### src/rtl/sobel_frame_readout.sv
// Result capture and readout for the Sobel engine: forwards and counts engine writes,
// then streams the cropped frame from output memory over valid/ready with a last marker.
module sobel_frame_readout #(
    parameter int DATA_WIDTH        = 8,
    parameter int ADDR_WIDTH        = 16,
    parameter int IMAGE_ROW_SIZE    = 256,
    parameter int IMAGE_COLUMN_SIZE = 256,
    parameter int KERNEL_SIZE       = 3
) (
    input  logic                  clk_i,
    input  logic                  rst_i,
    input  logic                  eng_wr_en_i,
    input  logic [ADDR_WIDTH-1:0] eng_addr_i,
    input  logic [DATA_WIDTH-1:0] eng_data_i,
    input  logic                  eng_finish_i,
    output logic                  mem_wr_en_o,
    output logic [ADDR_WIDTH-1:0] mem_addr_o,
    output logic [DATA_WIDTH-1:0] mem_data_o,
    input  logic [DATA_WIDTH-1:0] mem_rdata_i,
    output logic                  out_valid_o,
    output logic [DATA_WIDTH-1:0] out_data_o,
    output logic                  out_last_o,
    input  logic                  out_ready_i,
    output logic [ADDR_WIDTH:0]   wr_count_o,
    output logic                  done_o,
    output logic [2:0]            err_o
);

    localparam int CW    = ADDR_WIDTH + 1;
    localparam int N_INT = (IMAGE_ROW_SIZE - KERNEL_SIZE + 1) * (IMAGE_COLUMN_SIZE - KERNEL_SIZE + 1);
    localparam logic [CW-1:0] N       = CW'(N_INT);
    localparam logic [CW-1:0] LAST    = N - CW'(1);
    localparam logic [CW-1:0] CNT_MAX = {1'b1, {ADDR_WIDTH{1'b0}}};

    typedef enum logic [1:0] {CAPTURE, DRAIN, DONE} state_t;

    state_t                state, state_next;
    logic [CW-1:0]         wr_count, wr_count_inc, rp, pop_cnt;
    logic                  addr_ok, wr_ok, rd_issue, pop, rd_vld_p1;
    logic [1:0]            fcnt, occ;
    logic                  wptr, rptr;
    logic [DATA_WIDTH-1:0] fifo_q [2];
    logic [2:0]            err, err_set;

    assign addr_ok      = {1'b0, eng_addr_i} < N;
    assign wr_ok        = (state == CAPTURE) && eng_wr_en_i && addr_ok;
    assign wr_count_inc = (wr_ok && (wr_count != CNT_MAX)) ? wr_count + CW'(1) : wr_count;

    assign out_valid_o  = (state == DRAIN) && (fcnt != 2'd0);
    assign out_data_o   = out_valid_o ? fifo_q[rptr] : '0;
    assign out_last_o   = out_valid_o && (pop_cnt == LAST);
    assign pop          = out_valid_o && out_ready_i;

    // Occupancy is taken after this cycle's pop so a steady stream keeps one read in flight.
    assign occ          = fcnt + 2'(rd_vld_p1) - 2'(pop);
    assign rd_issue     = (state == DRAIN) && (rp < N) && (occ < 2'd2);

    assign wr_count_o   = wr_count;
    assign done_o       = (state == DONE);
    assign err_o        = err;

    always_comb begin
        state_next  = state;
        mem_wr_en_o = 1'b0;
        mem_addr_o  = '0;
        mem_data_o  = '0;
        err_set     = 3'b000;
        case (state)
            CAPTURE: begin
                mem_addr_o  = eng_addr_i;
                mem_data_o  = eng_data_i;
                mem_wr_en_o = wr_ok;
                err_set[0]  = eng_wr_en_i && !addr_ok;
                if (eng_finish_i) begin
                    state_next = DRAIN;
                    err_set[1] = (wr_count_inc != N);
                end
            end
            DRAIN: begin
                mem_addr_o = rp[ADDR_WIDTH-1:0];
                err_set[2] = eng_wr_en_i;
                if (pop && (pop_cnt == LAST)) state_next = DONE;
            end
            DONE: begin
                err_set[2] = eng_wr_en_i;
            end
            default: state_next = CAPTURE;
        endcase
    end

    always_ff @(posedge clk_i) begin
        if (rst_i) begin
            state     <= CAPTURE;
            wr_count  <= '0;
            rp        <= '0;
            pop_cnt   <= '0;
            rd_vld_p1 <= 1'b0;
            wptr      <= 1'b0;
            rptr      <= 1'b0;
            fcnt      <= 2'd0;
            err       <= 3'b000;
        end else begin
            state     <= state_next;
            wr_count  <= wr_count_inc;
            err       <= err | err_set;
            rd_vld_p1 <= rd_issue;
            if (rd_issue)  rp <= rp + CW'(1);
            if (rd_vld_p1) wptr <= ~wptr;
            if (pop) begin
                rptr    <= ~rptr;
                pop_cnt <= pop_cnt + CW'(1);
            end
            fcnt <= fcnt + 2'(rd_vld_p1) - 2'(pop);
        end
    end

    // Stage p1: registered memory read data lands in the skid FIFO
    always_ff @(posedge clk_i) begin
        if (rd_vld_p1) fifo_q[wptr] <= mem_rdata_i;
    end

endmodule

### config.mk
export PLATFORM = asap7
export DESIGN_NAME = sobel_frame_readout
export DESIGN_NICKNAME = d
export VERILOG_FILES = /design/src/rtl/sobel_frame_readout.sv
export SDC_FILE = /design/constraint.sdc
export NUM_CORES = 1
export LEC_CHECK = 0
export BUFFER_PORTS_ARGS = -buffer_cell BUFx2_ASAP7_75t_R
export CORE_UTILIZATION = 30
export CORNER = TC
export DETAILED_ROUTE_END_ITERATION = 10
export PLACE_DENSITY = 0.57
export SETUP_SLACK_MARGIN = 30.0
export SLEW_MARGIN = 30
export SYNTH_ARGS = -nofsm -noshare
export SYNTH_HDL_FRONTEND = slang
export SYNTH_SLANG_ARGS = --single-unit
### constraint.sdc
# times in ps, capacitances in fF
create_clock -name clk_i -period 605 [get_ports clk_i]
set_input_delay 121 -clock clk_i [delete_from_list [all_inputs] [get_ports clk_i]]
set_output_delay 121 -clock clk_i [all_outputs]
set_load 2 [all_outputs]
## After elaboration in Yosys (flattened, before gate mapping)

Memories as Yosys holds them, arrays and structs flattened. A register that Yosys moved wholly into a read port is not among the register bits.
Index checks and enable logic that the tools add are counted.

- RAM bits: 16
- ROM bits: 0
- Word-level logic and storage cells: 59
- Register bits after elaboration: 61
- Memories kept: 1
- Latch bits: 0

Memories:

| memory | depth | width | rd ports | clocked after memory_dff | write ports | RTL line | source |
|---|---|---|---|---|---|---|---|
| fifo_q | 2 | 8 | 1 | 1 | 1 | 42 | `logic [DATA_WIDTH-1:0] fifo_q [2];` |

- Magnitude comparators: 3
- Bitwise logic cells: 4
- Eq/ne operators: 7
- Multipliers: 0
- Add/subtract/negate cells: 5
- Shift operators: 0
- Div/mod/pow operators: 0
- Mux-type cells: 15
- Reductions and logical operators: 15

Operators with widths:

| kind | count |
|---|---|
| 17-bit by 1-bit adder with 17-bit output (second input constant) | 3 |
| 16-bit one-hot mux with 2 select lines | 1 |
| 17-bit by 16-bit == test with 1-bit output (second input constant) | 1 |
| 17-bit by 16-bit < comparator with 1-bit output (second input constant) | 1 |
| 17-bit 2-to-1 mux | 1 |
| 17-bit by 16-bit != test with 1-bit output (second input constant) | 1 |
| 17-bit != test (second input constant) | 1 |
| 16-bit < comparator (second input constant) | 1 |
| 8-bit 2-to-1 mux | 2 |
| 1-bit logical AND | 10 |
| 1-bit 2-to-1 mux | 7 |
| 2-bit 2-to-1 mux | 3 |
| 2-bit one-hot mux with 3 select lines | 1 |
| 1-bit inverter | 3 |
| 3-bit bitwise OR | 1 |
| 3-bit AND reduction | 1 |
| 2-bit by 1-bit adder with 2-bit output | 1 |
| 2-bit by 1-bit == test with 1-bit output (second input constant) | 1 |
| 2-bit == test (second input constant) | 1 |
| 2-bit zero test | 1 |
| 2-bit < comparator (second input constant) | 1 |
| 2-bit by 1-bit != test with 1-bit output (second input constant) | 1 |
| 2-bit != test (second input constant) | 1 |
| 2-bit nonzero test | 1 |
| 3 further kinds | 3 |

## Logic depth before layout (Yosys ltp)

Gate-level depths: netlist of the first run.

- Word-level depth: 9
- Mapped depth: 9

## Worst setup path after synthesis of the first run

No wires, ideal clock.

- Kind: input-to-reg
- Start: in out_ready_i
- End: reg pop_cnt[16]
- Required time: 584.6 ps
- Stages: 9
- Buffers on the path: 2
- Arrival time: 422.6 ps
- Slack: 162.0 ps
- Cells stage by stage: INVx1 -> OR5x1 -> BUFx3 -> OR5x1 -> OR5x1 -> BUFx3 -> OR5x1 -> XNOR2x1 -> NOR2x2

- Word-level cells in the longest chain between the ends: 1

RTL lines:

| item | RTL line | source |
|---|---|---|
| from (decl) | 23 | `input logic out_ready_i,` |
| 1-bit logical AND | 52 | `assign pop = out_valid_o && out_ready_i;` |
| to (signal assigned) | 111 | `pop_cnt <= pop_cnt + CW'(1);` |
| to (decl) | 38 | `logic [CW-1:0] wr_count, wr_count_inc, rp, pop_cnt;` |

No other way between the ends.
A chain may end at the register's enable or synchronous reset.

## Worst setup path after layout of the first run

- Start: reg state[0]
- End: out mem_addr_o[6]

- Word-level cells in the longest chain between the ends: 2
- Elaborated cells on any way between the ends: 3
- Those cells by class: eq/ne: 1; mux: 1; reduce/logical: 1

RTL lines:

| item | RTL line | source |
|---|---|---|
| from (decl) | 37 | `state_t state, state_next;` |
| from (signal assigned) | 103 | `state <= state_next;` |
| 2-bit by 1-bit == test with 1-bit output / 2-bit zero test (equally long branches) | 68 | `case (state)` |
| 16-bit one-hot mux with 2 select lines * | 68 |  |
| to (decl) | 17 | `output logic [ADDR_WIDTH-1:0] mem_addr_o,` |

Mark *: on every way between the ends. The rest lies on a longest branch, timed or not.

==> results of run 1 <==
[power groups by stage]
stage | registers, mW | logic (mW) | clock network [mW]
floorplan | 0.182 | 0.0439 | 0
global placement | 0.184 | 0.0560 | 0
detailed placement | 0.184 | 0.0565 | 0
CTS | 0.177 | 0.0568 | 0.144
global route | 0.178 | 0.0593 | 0.149
finish | 0.177 | 0.0563 | 0.142
[stage by stage]
stage	power (mW)	cell area (um^2)	instances
detailed placement	0.240	67.4	639
global placement	0.240	67.4	639
floorplan	0.226	59.6	470
global route	0.386	70.3	655
finish	0.375	70.3	655
CTS	0.378	70.3	655
[layout make-up]
cell class                      instances  area, um^2
Fill cell                             928         123
Clock inverter                          4       0.642
Sequential cell                        78        22.7
Inverter                               50        2.19
Tap cell                              102        2.97
Multi-Input combinational cell        314        32.6
Timing Repair Buffer                   95        6.97
Clock buffer                           12        2.23
[worst max path at each step]
stage,to,depth (start not counted)
6_report,mem_addr_o[6],5
5_1_grt,mem_addr_o[6],5
4_1_cts,mem_addr_o[6],5
3_5_place_dp,pop_cnt[16],8
3_3_place_gp,pop_cnt[16],8
2_1_floorplan,pop_cnt[16],9
[worst reg2reg max path: stages, from the launching register on]
cell	delay, ps
DFFHQNx1	98
OR5x1	89
OR5x1	70
OR5x1	75
OR5x1	59
XNOR2x1	28
NOR2x2	11
[Yosys cell counts]
cell type,instances
NOR2x1,31
NAND3x1,5
NAND2x1,32
AOI22x1,1
AOI21x1,7
OR5x1,10
NOR3x1,2
NOR2x2,1
XOR2x2,9
OR2x2,10
OA31x2,2
AND2x2,21
BUFx3,2
AND4x1,16
OA211x2,35
DFFHQNx1,78
AND5x1,3
OR3x1,23
AO21x1,24
XNOR2x2,11
BUFx2,26
INVx1,50
OAI21x1,18
AND3x1,31
OA21x2,8
OR4x1,13
XNOR2x1,1
[per-layer routing]
layer / GRT usage, % / vias up / routed length [um]
M7: 0 / - / 0
M6: 0 / 0 / 0
M5: 2.03 / 0 / 60
M4: 2.35 / 71 / 77
M3: 11.3 / 183 / 579
M2: 12.1 / 2352 / 496
M1: - / 1781 / -
[cells by family after synthesis]
kind of cell | Yosys count | share of synthesized area (%)
buf+inv | 78 | 7.15
flops | 78 | 38.2
compound gates | 95 | 17.6
simple gates | 198 | 31.4
xor+xnor | 21 | 5.68
[sequential cells by signal, summed over array words and instances, names as in the netlist, named ones only]
| signal | flops |
|---|---|
| err_o | 3 |
| fcnt | 2 |
| fifo_q | 16 |
| pop_cnt | 17 |
| rd_vld_p1 | 1 |
| rp | 17 |
| rptr | 1 |
| state | 2 |
| wptr | 1 |
| wr_count_o | 17 |
==> impl_metrics.json, run 1 <==
{
  "hold_viol_final": 0,
  "leakagePower_nw": 63.8,
  "final_cell_mix": "BUFx2, DFFHQNx1, INVx1",
  "die_w_um": 16.1,
  "setup_viol": 0,
  "drive_gt1_share_pct": 37.6,
  "critPathBufInv": 3,
  "drv_slew": 0,
  "start_kind": "register",
  "max_freq_ghz": 2.07,
  "period_share_pct": 79.7,
  "grt_pass1_wl_mm": 1.95,
  "wl_mm": 1.21,
  "whs_ps": 53.6,
  "slew_headroom_pct": 45.9,
  "cpPeakStageDelay_ps": 98,
  "worstSetupPathType": "reg -> out",
  "cts.sinks": 78,
  "cp-startpoint": "state[0]",
  "synth.top_cell.area_share_pct": 38.2,
  "critPathCaptureType": "primary output",
  "peakVddDrop_uv": 1250,
  "p_sw_share_pct": 25.6,
  "hold_path.startpoint": "rp[16]",
  "dpl_worst_slack_ps": 122,
  "worst_pin_slew_ps": 173,
  "finalCriticalPeriod_ps": 482,
  "p_sw_mw": 0.0963,
  "grt_usage_pct": 5.70,
  "finish.utilization_pct": 36.4,
  "ctsResizeCount": 0,
  "cp.arrival_ps": 361,
  "crit_fanout": 32,
  "htree_levels": 3,
  "yosysSeqAreaShare_pct": 38.2,
  "p_seq_share_pct": 47.1,
  "clock_latency_ps": 66,
  "clock_skew_ps": 4.38,
  "io-pin-count": 93,
  "core_area_um2": 193,
  "num_rows": 51,
  "place.gp.congestion": 0.512,
  "drc_errors": 0,
  "tns_ps": 0,
  "postCtsSetupBuffers": 0,
  "die_y_um": 16.1,
  "final_common_cell": "BUFx2",
  "path_clk_slew_ps": 28,
  "rr_endpoint": "pop_cnt[16]",
  "p_comb_share_pct": 15.0,
  "synth_warnings": 1,
  "critPathSlowestCell": "DFFHQNx1",
  "grt_pass1_vias": 4237,
  "num-nets-final": 585,
  "power_frac_clock_pct": 37.9,
  "drt_first_pass_iters": 2,
  "maxCapViolations": 0,
  "tritoncts": "built",
  "synthDistinctLibCells": 27,
  "synth_area_leaders": "DFFHQNx1, OA211x2, NAND2x1",
  "synth_area_um2": 59.6,
  "grt_max_degree": 33,
  "crit_path_cell_trace": "INVx1 -> BUFx3 -> NAND2x1 -> OA211x2 -> BUFx2",
  "overflow": 0,
  "yosysTopAreaCell": "DFFHQNx1",
  "outcome": "finished clean",
  "worst_hold_path.endpoint": "rp[16]",
  "port_buffers": 92,
  "n_antenna_cell": 0,
  "ant_nets": 0,
  "syn2layout_area_growth_pct": 18.0,
  "grt_setup_unrepaired": "no",
  "start_util_pct": 30.8,
  "avgSynthCellArea_um2": 0.127,
  "synth-seq-cells": 78,
  "worstReg2RegStart": "state[0]",
  "hold_buffers": 0,
  "dieArea_um2": 259,
  "drt-vias-per-instance": 6.70,
  "ff2ff_path_depth": 6,
  "p_int_mw": 0.279,
  "dp_hpwl_um": 910,
  "syn-num-nets": 507,
  "root_buffer": "BUFx4",
  "routedWlPerCell_um": 1.85,
  "reg2reg_slack_ps": 162,
  "synth_cells": 470,
  "hold_depth": 1,
  "fin_ws_ps": 123,
  "hold_class": "reg -> reg",
  "path_delay_family": "buffers and inverters",
  "cp.required_ps": 484,
  "num_vias": 4387,
  "clk_path_buf_depth": 2,
  "drtIter0Drc": 83,
  "numCtsBuffers": 9,
  "powerDensity_nw_per_um2": 5340
}
Note: power is estimated with default switching activity, not from simulation.
==> run 2, diff against run 1 <==
--- a/config.mk
+++ b/config.mk
@@ -9,7 +9,7 @@
 export CORE_UTILIZATION = 30
 export CORNER = TC
 export DETAILED_ROUTE_END_ITERATION = 10
-export PLACE_DENSITY = 0.57
+export PLACE_DENSITY = 0.59
 export SETUP_SLACK_MARGIN = 30.0
 export SLEW_MARGIN = 30
 export SYNTH_ARGS = -nofsm -noshare
==> constraint.sdc (replaced) <==
# times in ps, capacitances in fF
create_clock -name clk_i -period 390 [get_ports clk_i]
set_input_delay 78 -clock clk_i [delete_from_list [all_inputs] [get_ports clk_i]]
set_output_delay 78 -clock clk_i [all_outputs]
set_load 2 [all_outputs]
==> impl_metrics.json, run 2 (synthesized netlist as in run 1, its figures left out) <==
{
  "die_w_um": 16.1,
  "num_rows": 51,
  "leakagePower_nw": 69.0,
  "overflow": 0,
  "clk_path_buf_depth": 2,
  "numCtsBuffers": 9,
  "grt_pass1_vias": 4359,
  "crit_fanout": 32,
  "worstSetupPathType": "reg -> out",
  "clock_latency_ps": 66,
  "grt_setup_unrepaired": "no",
  "wl_m3_um": 605,
  "tns_ps": 0,
  "core_area_um2": 193,
  "powerDensity_nw_per_um2": 7250,
  "power_frac_clock_pct": 30.3,
  "start_util_pct": 30.8,
  "die_y_um": 16.1,
  "num-nets-final": 617,
  "tritoncts": "built",
  "port_buffers": 92,
  "maxCapViolations": 0,
  "wirelength_m2_um": 503,
  "io-pin-count": 93,
  "drive_gt1_share_pct": 41.5,
  "syn2layout_area_growth_pct": 21.4,
  "p_int_mw": 0.373,
  "p_sw_share_pct": 28.9,
  "final_common_cell": "BUFx2",
  "grt_max_degree": 35,
  "drt_first_pass_iters": 4,
  "period_share_pct": 89.7,
  "setup_viol": 0,
  "p_comb_share_pct": 17.7,
  "slew_headroom_pct": 56.7,
  "outcome": "finished clean",
  "num_vias": 4523,
  "hold_class": "in -> reg",
  "nFillCells": 936,
  "wl_m4_um": 96,
  "grt_usage_pct": 6.03,
  "cts.sinks": 78,
  "grt_pass1_wl_mm": 2.04,
  "clock_skew_ps": 4.95,
  "ant_nets": 0,
  "routedWlPerCell_um": 1.87,
  "path_clk_slew_ps": 28,
  "p_seq_share_pct": 52.1,
  "drt-vias-per-instance": 6.58,
  "dieArea_um2": 259,
  "placed_cell_area_um2": 69.0,
  "design_area_um2": 72.3,
  "htree_levels": 3,
  "wl_mm": 1.28,
  "worst_pin_slew_ps": 139,
  "drtIter0Drc": 83,
  "cp.arrival_ps": 272,
  "drc_errors": 0,
  "root_buffer": "BUFx4",
  "critPathCaptureType": "primary output",
  "dp_hpwl_um": 938,
  "hold_viol_final": 0,
  "finalCriticalPeriod_ps": 350,
  "place.gp.congestion": 0.518,
  "n_antenna_cell": 0,
  "max_freq_ghz": 2.86,
  "cp.required_ps": 312,
  "start_kind": "register",
  "drv_slew": 0,
  "p_sw_mw": 0.151,
  "peakVddDrop_uv": 1900,
  "final_cell_mix": "BUFx2, DFFHQNx1, INVx1"
}
==> run 2: changes by cell type in the layout (fill, tap and decap cells not counted), moves of 2 or more <==
cell,delta
INVx3,+2
INVx5,-2
BUFx10,+2
INVx6,+2
INVx1,-3
INVx2,+3
BUFx3,+28
BUFx24,-3
==> run 2: repair_timing <==
action / in CTS / in global routing
pin swaps: 3 / 4
hold buffers: 0 / 0
cloned: 1 / 1
setup buffers: 7 / 6
resized for setup: 8 / 2
hold endpoints to repair: 0 / 0
setup endpoints to repair: 26 / 10
==> run 2: cell type report <==
class / instances / area, um^2 / area share, %
Multi-Input combinational cell: 315 / 32.7 / 45.2
Clock buffer: 10 / 1.12 / 1.55
Clock inverter: 6 / 0.642 / 0.887
Tap cell: 102 / 2.97 / 4.11
Sequential cell: 78 / 22.7 / 31.5
Inverter: 50 / 2.23 / 3.08
Timing Repair Buffer: 126 / 9.91 / 13.7
==> run 2: final timing paths <==
path	startpoint	endpoint	slack, ps	cells past startpoint
setup / recovery	state[0]	mem_addr_o[2]	40	5
hold / removal	mem_rdata_i[6]	fifo_q[1][6]	31	2
setup reg to reg	pop_cnt[0]	pop_cnt[16]	42	7
hold reg to reg	rp[16]	rp[16]	54	1
==> run 2: layer usage <==
| layer | track usage [%] | share of wire, % | up-vias |
|---|---|---|---|
| M1 | - | - | 1848 |
| M2 | 13.2 | 39 | 2368 |
| M3 | 11.5 | 47 | 232 |
| M4 | 2.09 | 7.5 | 75 |
| M5 | 2.64 | 6.0 | 0 |
| M6 | 0 | 0 | 0 |
| M7 | 0 | 0 | - |
==> run 2: power by group through the flow <==
| stage | logic, mW | registers, mW | clock network (mW) |
|---|---|---|---|
| after global placement | 0.0907 | 0.283 | 0 |
| after detailed placement | 0.0914 | 0.283 | 0 |
| after global routing | 0.0979 | 0.274 | 0.169 |
| after CTS | 0.0932 | 0.273 | 0.162 |
| after floorplan | 0.0682 | 0.282 | 0 |
| final | 0.0926 | 0.273 | 0.159 |
==> run 2: worst max-delay path, cell delays in order, from the launching register on <==
cell and delay [ps]:
DFFHQNx1 60, INVx2 18, BUFx4f 43, NAND2x1 17
OA211x2 39, BUFx2 23
==> run 2: stage by stage <==
step	setup WS [ps]	hold WS [ps]	util (%)	power, mW	std cells
after floorplan	1.28	52.3	-	0.350	470
after global placement	14.6	54.2	35.7	0.374	656
after detailed placement	11.6	53.5	35.7	0.375	656
after CTS	32.6	28.1	37.0	0.528	680
after global routing	30.2	25.5	37.4	0.540	687
final	40.3	30.9	37.4	0.524	687
==> run 3, diff against run 2 <==
--- a/config.mk
+++ b/config.mk
@@ -5,11 +5,13 @@
 export SDC_FILE = /design/constraint.sdc
 export NUM_CORES = 1
 export LEC_CHECK = 0
+export ABC_AREA = 1
 export BUFFER_PORTS_ARGS = -buffer_cell BUFx2_ASAP7_75t_R
 export CORE_UTILIZATION = 30
 export CORNER = TC
 export DETAILED_ROUTE_END_ITERATION = 10
-export PLACE_DENSITY = 0.59
+export HOLD_SLACK_MARGIN = 8.0
+export PLACE_DENSITY = 0.58
 export SETUP_SLACK_MARGIN = 30.0
 export SLEW_MARGIN = 30
 export SYNTH_ARGS = -nofsm -noshare
==> impl_metrics.json, run 3 <==
{
  "start_util_pct": 30.4,
  "grt_setup_unrepaired": "no",
  "worstSetupPathType": "reg -> out",
  "num_rows": 56,
  "period_share_pct": 88.6,
  "powerDensity_nw_per_um2": 6570,
  "slew_headroom_pct": 47.0,
  "finalCriticalPeriod_ps": 346,
  "avgSynthCellArea_um2": 0.124,
  "grt_max_degree": 39,
  "async_reset_ff_share_pct": 0,
  "place.gp.congestion": 0.545,
  "drt-vias-per-instance": 6.15,
  "fin_ws_ps": 44.4,
  "worst_pin_slew_ps": 170,
  "cp-startpoint": "pop_cnt[0]",
  "dpl_worst_slack_ps": 29.2,
  "port_buffers": 92,
  "outcome": "finished clean",
  "nFillCells": 1141,
  "root_buffer": "BUFx4",
  "synth.top_cell.area_share_pct": 32.5,
  "die_y_um": 17.3,
  "final_common_cell": "NAND2x1",
  "syn2layout_area_growth_pct": 18.4,
  "worstReg2RegStart": "wr_count_o[3]",
  "drive_gt1_share_pct": 35.6,
  "die_w_um": 17.3,
  "wl_mm": 1.49,
  "drv_slew": 0,
  "max_freq_ghz": 2.89,
  "dieArea_um2": 299,
  "critPathCaptureType": "primary output",
  "routedWlPerCell_um": 1.88,
  "synth_most_common_cell": "NAND2x1",
  "final_cell_mix": "NAND2x1, BUFx2, NOR2x1",
  "htree_levels": 3,
  "synth_area_um2": 70.1,
  "start_kind": "register",
  "path_clk_slew_ps": 26,
  "yosysSeqAreaShare_pct": 32.5,
  "yosysTopAreaCell": "DFFHQNx1",
  "cp.required_ps": 312,
  "peakVddDrop_uv": 1890,
  "ant_nets": 0,
  "overflow": 0,
  "synth_common_cells": "NAND2x1, NOR2x1, DFFHQNx1",
  "synthFlopType": "DFFHQNx1",
  "dp_hpwl_mm": 1.16,
  "wirelength_m2_um": 600,
  "grt_pass1_wl_mm": 2.31,
  "clock_skew_ps": 4.13,
  "multi_input_area_um2": 42.9,
  "crit_fanout": 4,
  "synth_area_leaders": "DFFHQNx1, NAND2x1, NOR2x1",
  "hold_class": "in -> reg",
  "maxCapViolations": 0,
  "wl_m3_um": 729,
  "synth_warnings": 1,
  "drtIter0Drc": 40,
  "setup_viol": 0,
  "cts.sinks": 78,
  "hold_buffers": 0,
  "grt_pass1_vias": 4722,
  "clk_path_buf_depth": 2,
  "hold_path.startpoint": "mem_rdata_i[5]",
  "synth-seq-cells": 78,
  "n_antenna_cell": 0,
  "clock_latency_ps": 65,
  "wl_m4_um": 102,
  "hold_viol_final": 0,
  "tns_ps": 0,
  "drc_errors": 0,
  "io-pin-count": 93,
  "core_area_um2": 230,
  "synthDistinctLibCells": 33,
  "syn-num-nets": 601,
  "leakagePower_nw": 74.5,
  "cp.arrival_ps": 268,
  "grt_usage_pct": 6.03,
  "seqCellArea_um2": 22.8,
  "synth_cells": 564,
  "numCtsBuffers": 9,
  "drt_first_pass_iters": 4,
  "num-nets-final": 710,
  "num_vias": 4849,
  "tritoncts": "built"
}
run 3: changes by cell type in the layout (fill, tap and decap cells not counted), moves of 19 or more:
cell	before	now
XOR2x2	9	28
NOR2x1	31	86
OR3x1	23	1
NAND2x1	32	95
AOI21x1	7	28
OA21x2	8	32
OA211x2	36	2
run 3: power breakdown:
group	internal (mW)	total (mW)	switching, mW
clock network	0.0683	0.155	0.0863
registers	0.268	0.284	0.0164
logic	0.0550	0.106	0.0514
run 3: stage by stage:
step                hold slack [ps]  power, mW  cell area, um^2  util, %  cells
global placement               53.6      0.396             79.4     34.5    761
CTS                            31.8      0.547             81.2     35.3    777
finish                         34.7      0.545             83.0     36.0    789
floorplan                      51.9      0.374             70.1        -    564
global route                   28.2      0.562             83.0     36.0    789
detailed placement             54.9      0.397             79.4     34.5    761
run 3: worst paths after layout:
path / to / slack (ps) / cells after the start
min reg2reg: rp[16] / 55 / 1
max reg2reg: err_o[1] / 45 / 13
min: fifo_q[1][5] / 35 / 2
max: out_last_o / 44 / 5
run 3: critical path, stage by stage (launching register included):
cell and delay, ps:
DFFHQNx1 64, NOR2x1 25, AND4x1 36, AND5x2 35, AND2x2 22, BUFx2 20
run 3: timing repair:
item / 4_1_cts / 5_1_grt
gates resized for setup: 2 / 11
pin swaps: 0 / 2
setup buffers: 1 / 12
setup endpoints to repair: 9 / 28
run 3: final cells by class:
type	instances	area share, %
Clock buffer	11	1.60
Clock inverter	4	0.422
Inverter	66	3.71
Multi-Input combinational cell	398	51.6
Sequential cell	78	27.5
Tap cell	112	3.94
Timing Repair Buffer	120	11.2
run 3: per-layer routing:
layer	up-vias	part of all wire, %	track usage (%)
M7	-	0	0
M6	0	0	0
M5	0	3.6	1.99
M4	65	6.9	2.01
M3	200	49	12.1
M2	2573	40	13.3
M1	2011	-	-
run 3: cells by family (layout without fill, tap and decap cells):
kind of cell    count (synthesis)  after routing  share of synthesized area, %
flops                          78             78                          32.5
xor+xnor                       30             30                          6.91
simple gates                  270            270                          37.7
compound gates                 98             98                          15.7
buf+inv                        88            201                          7.22
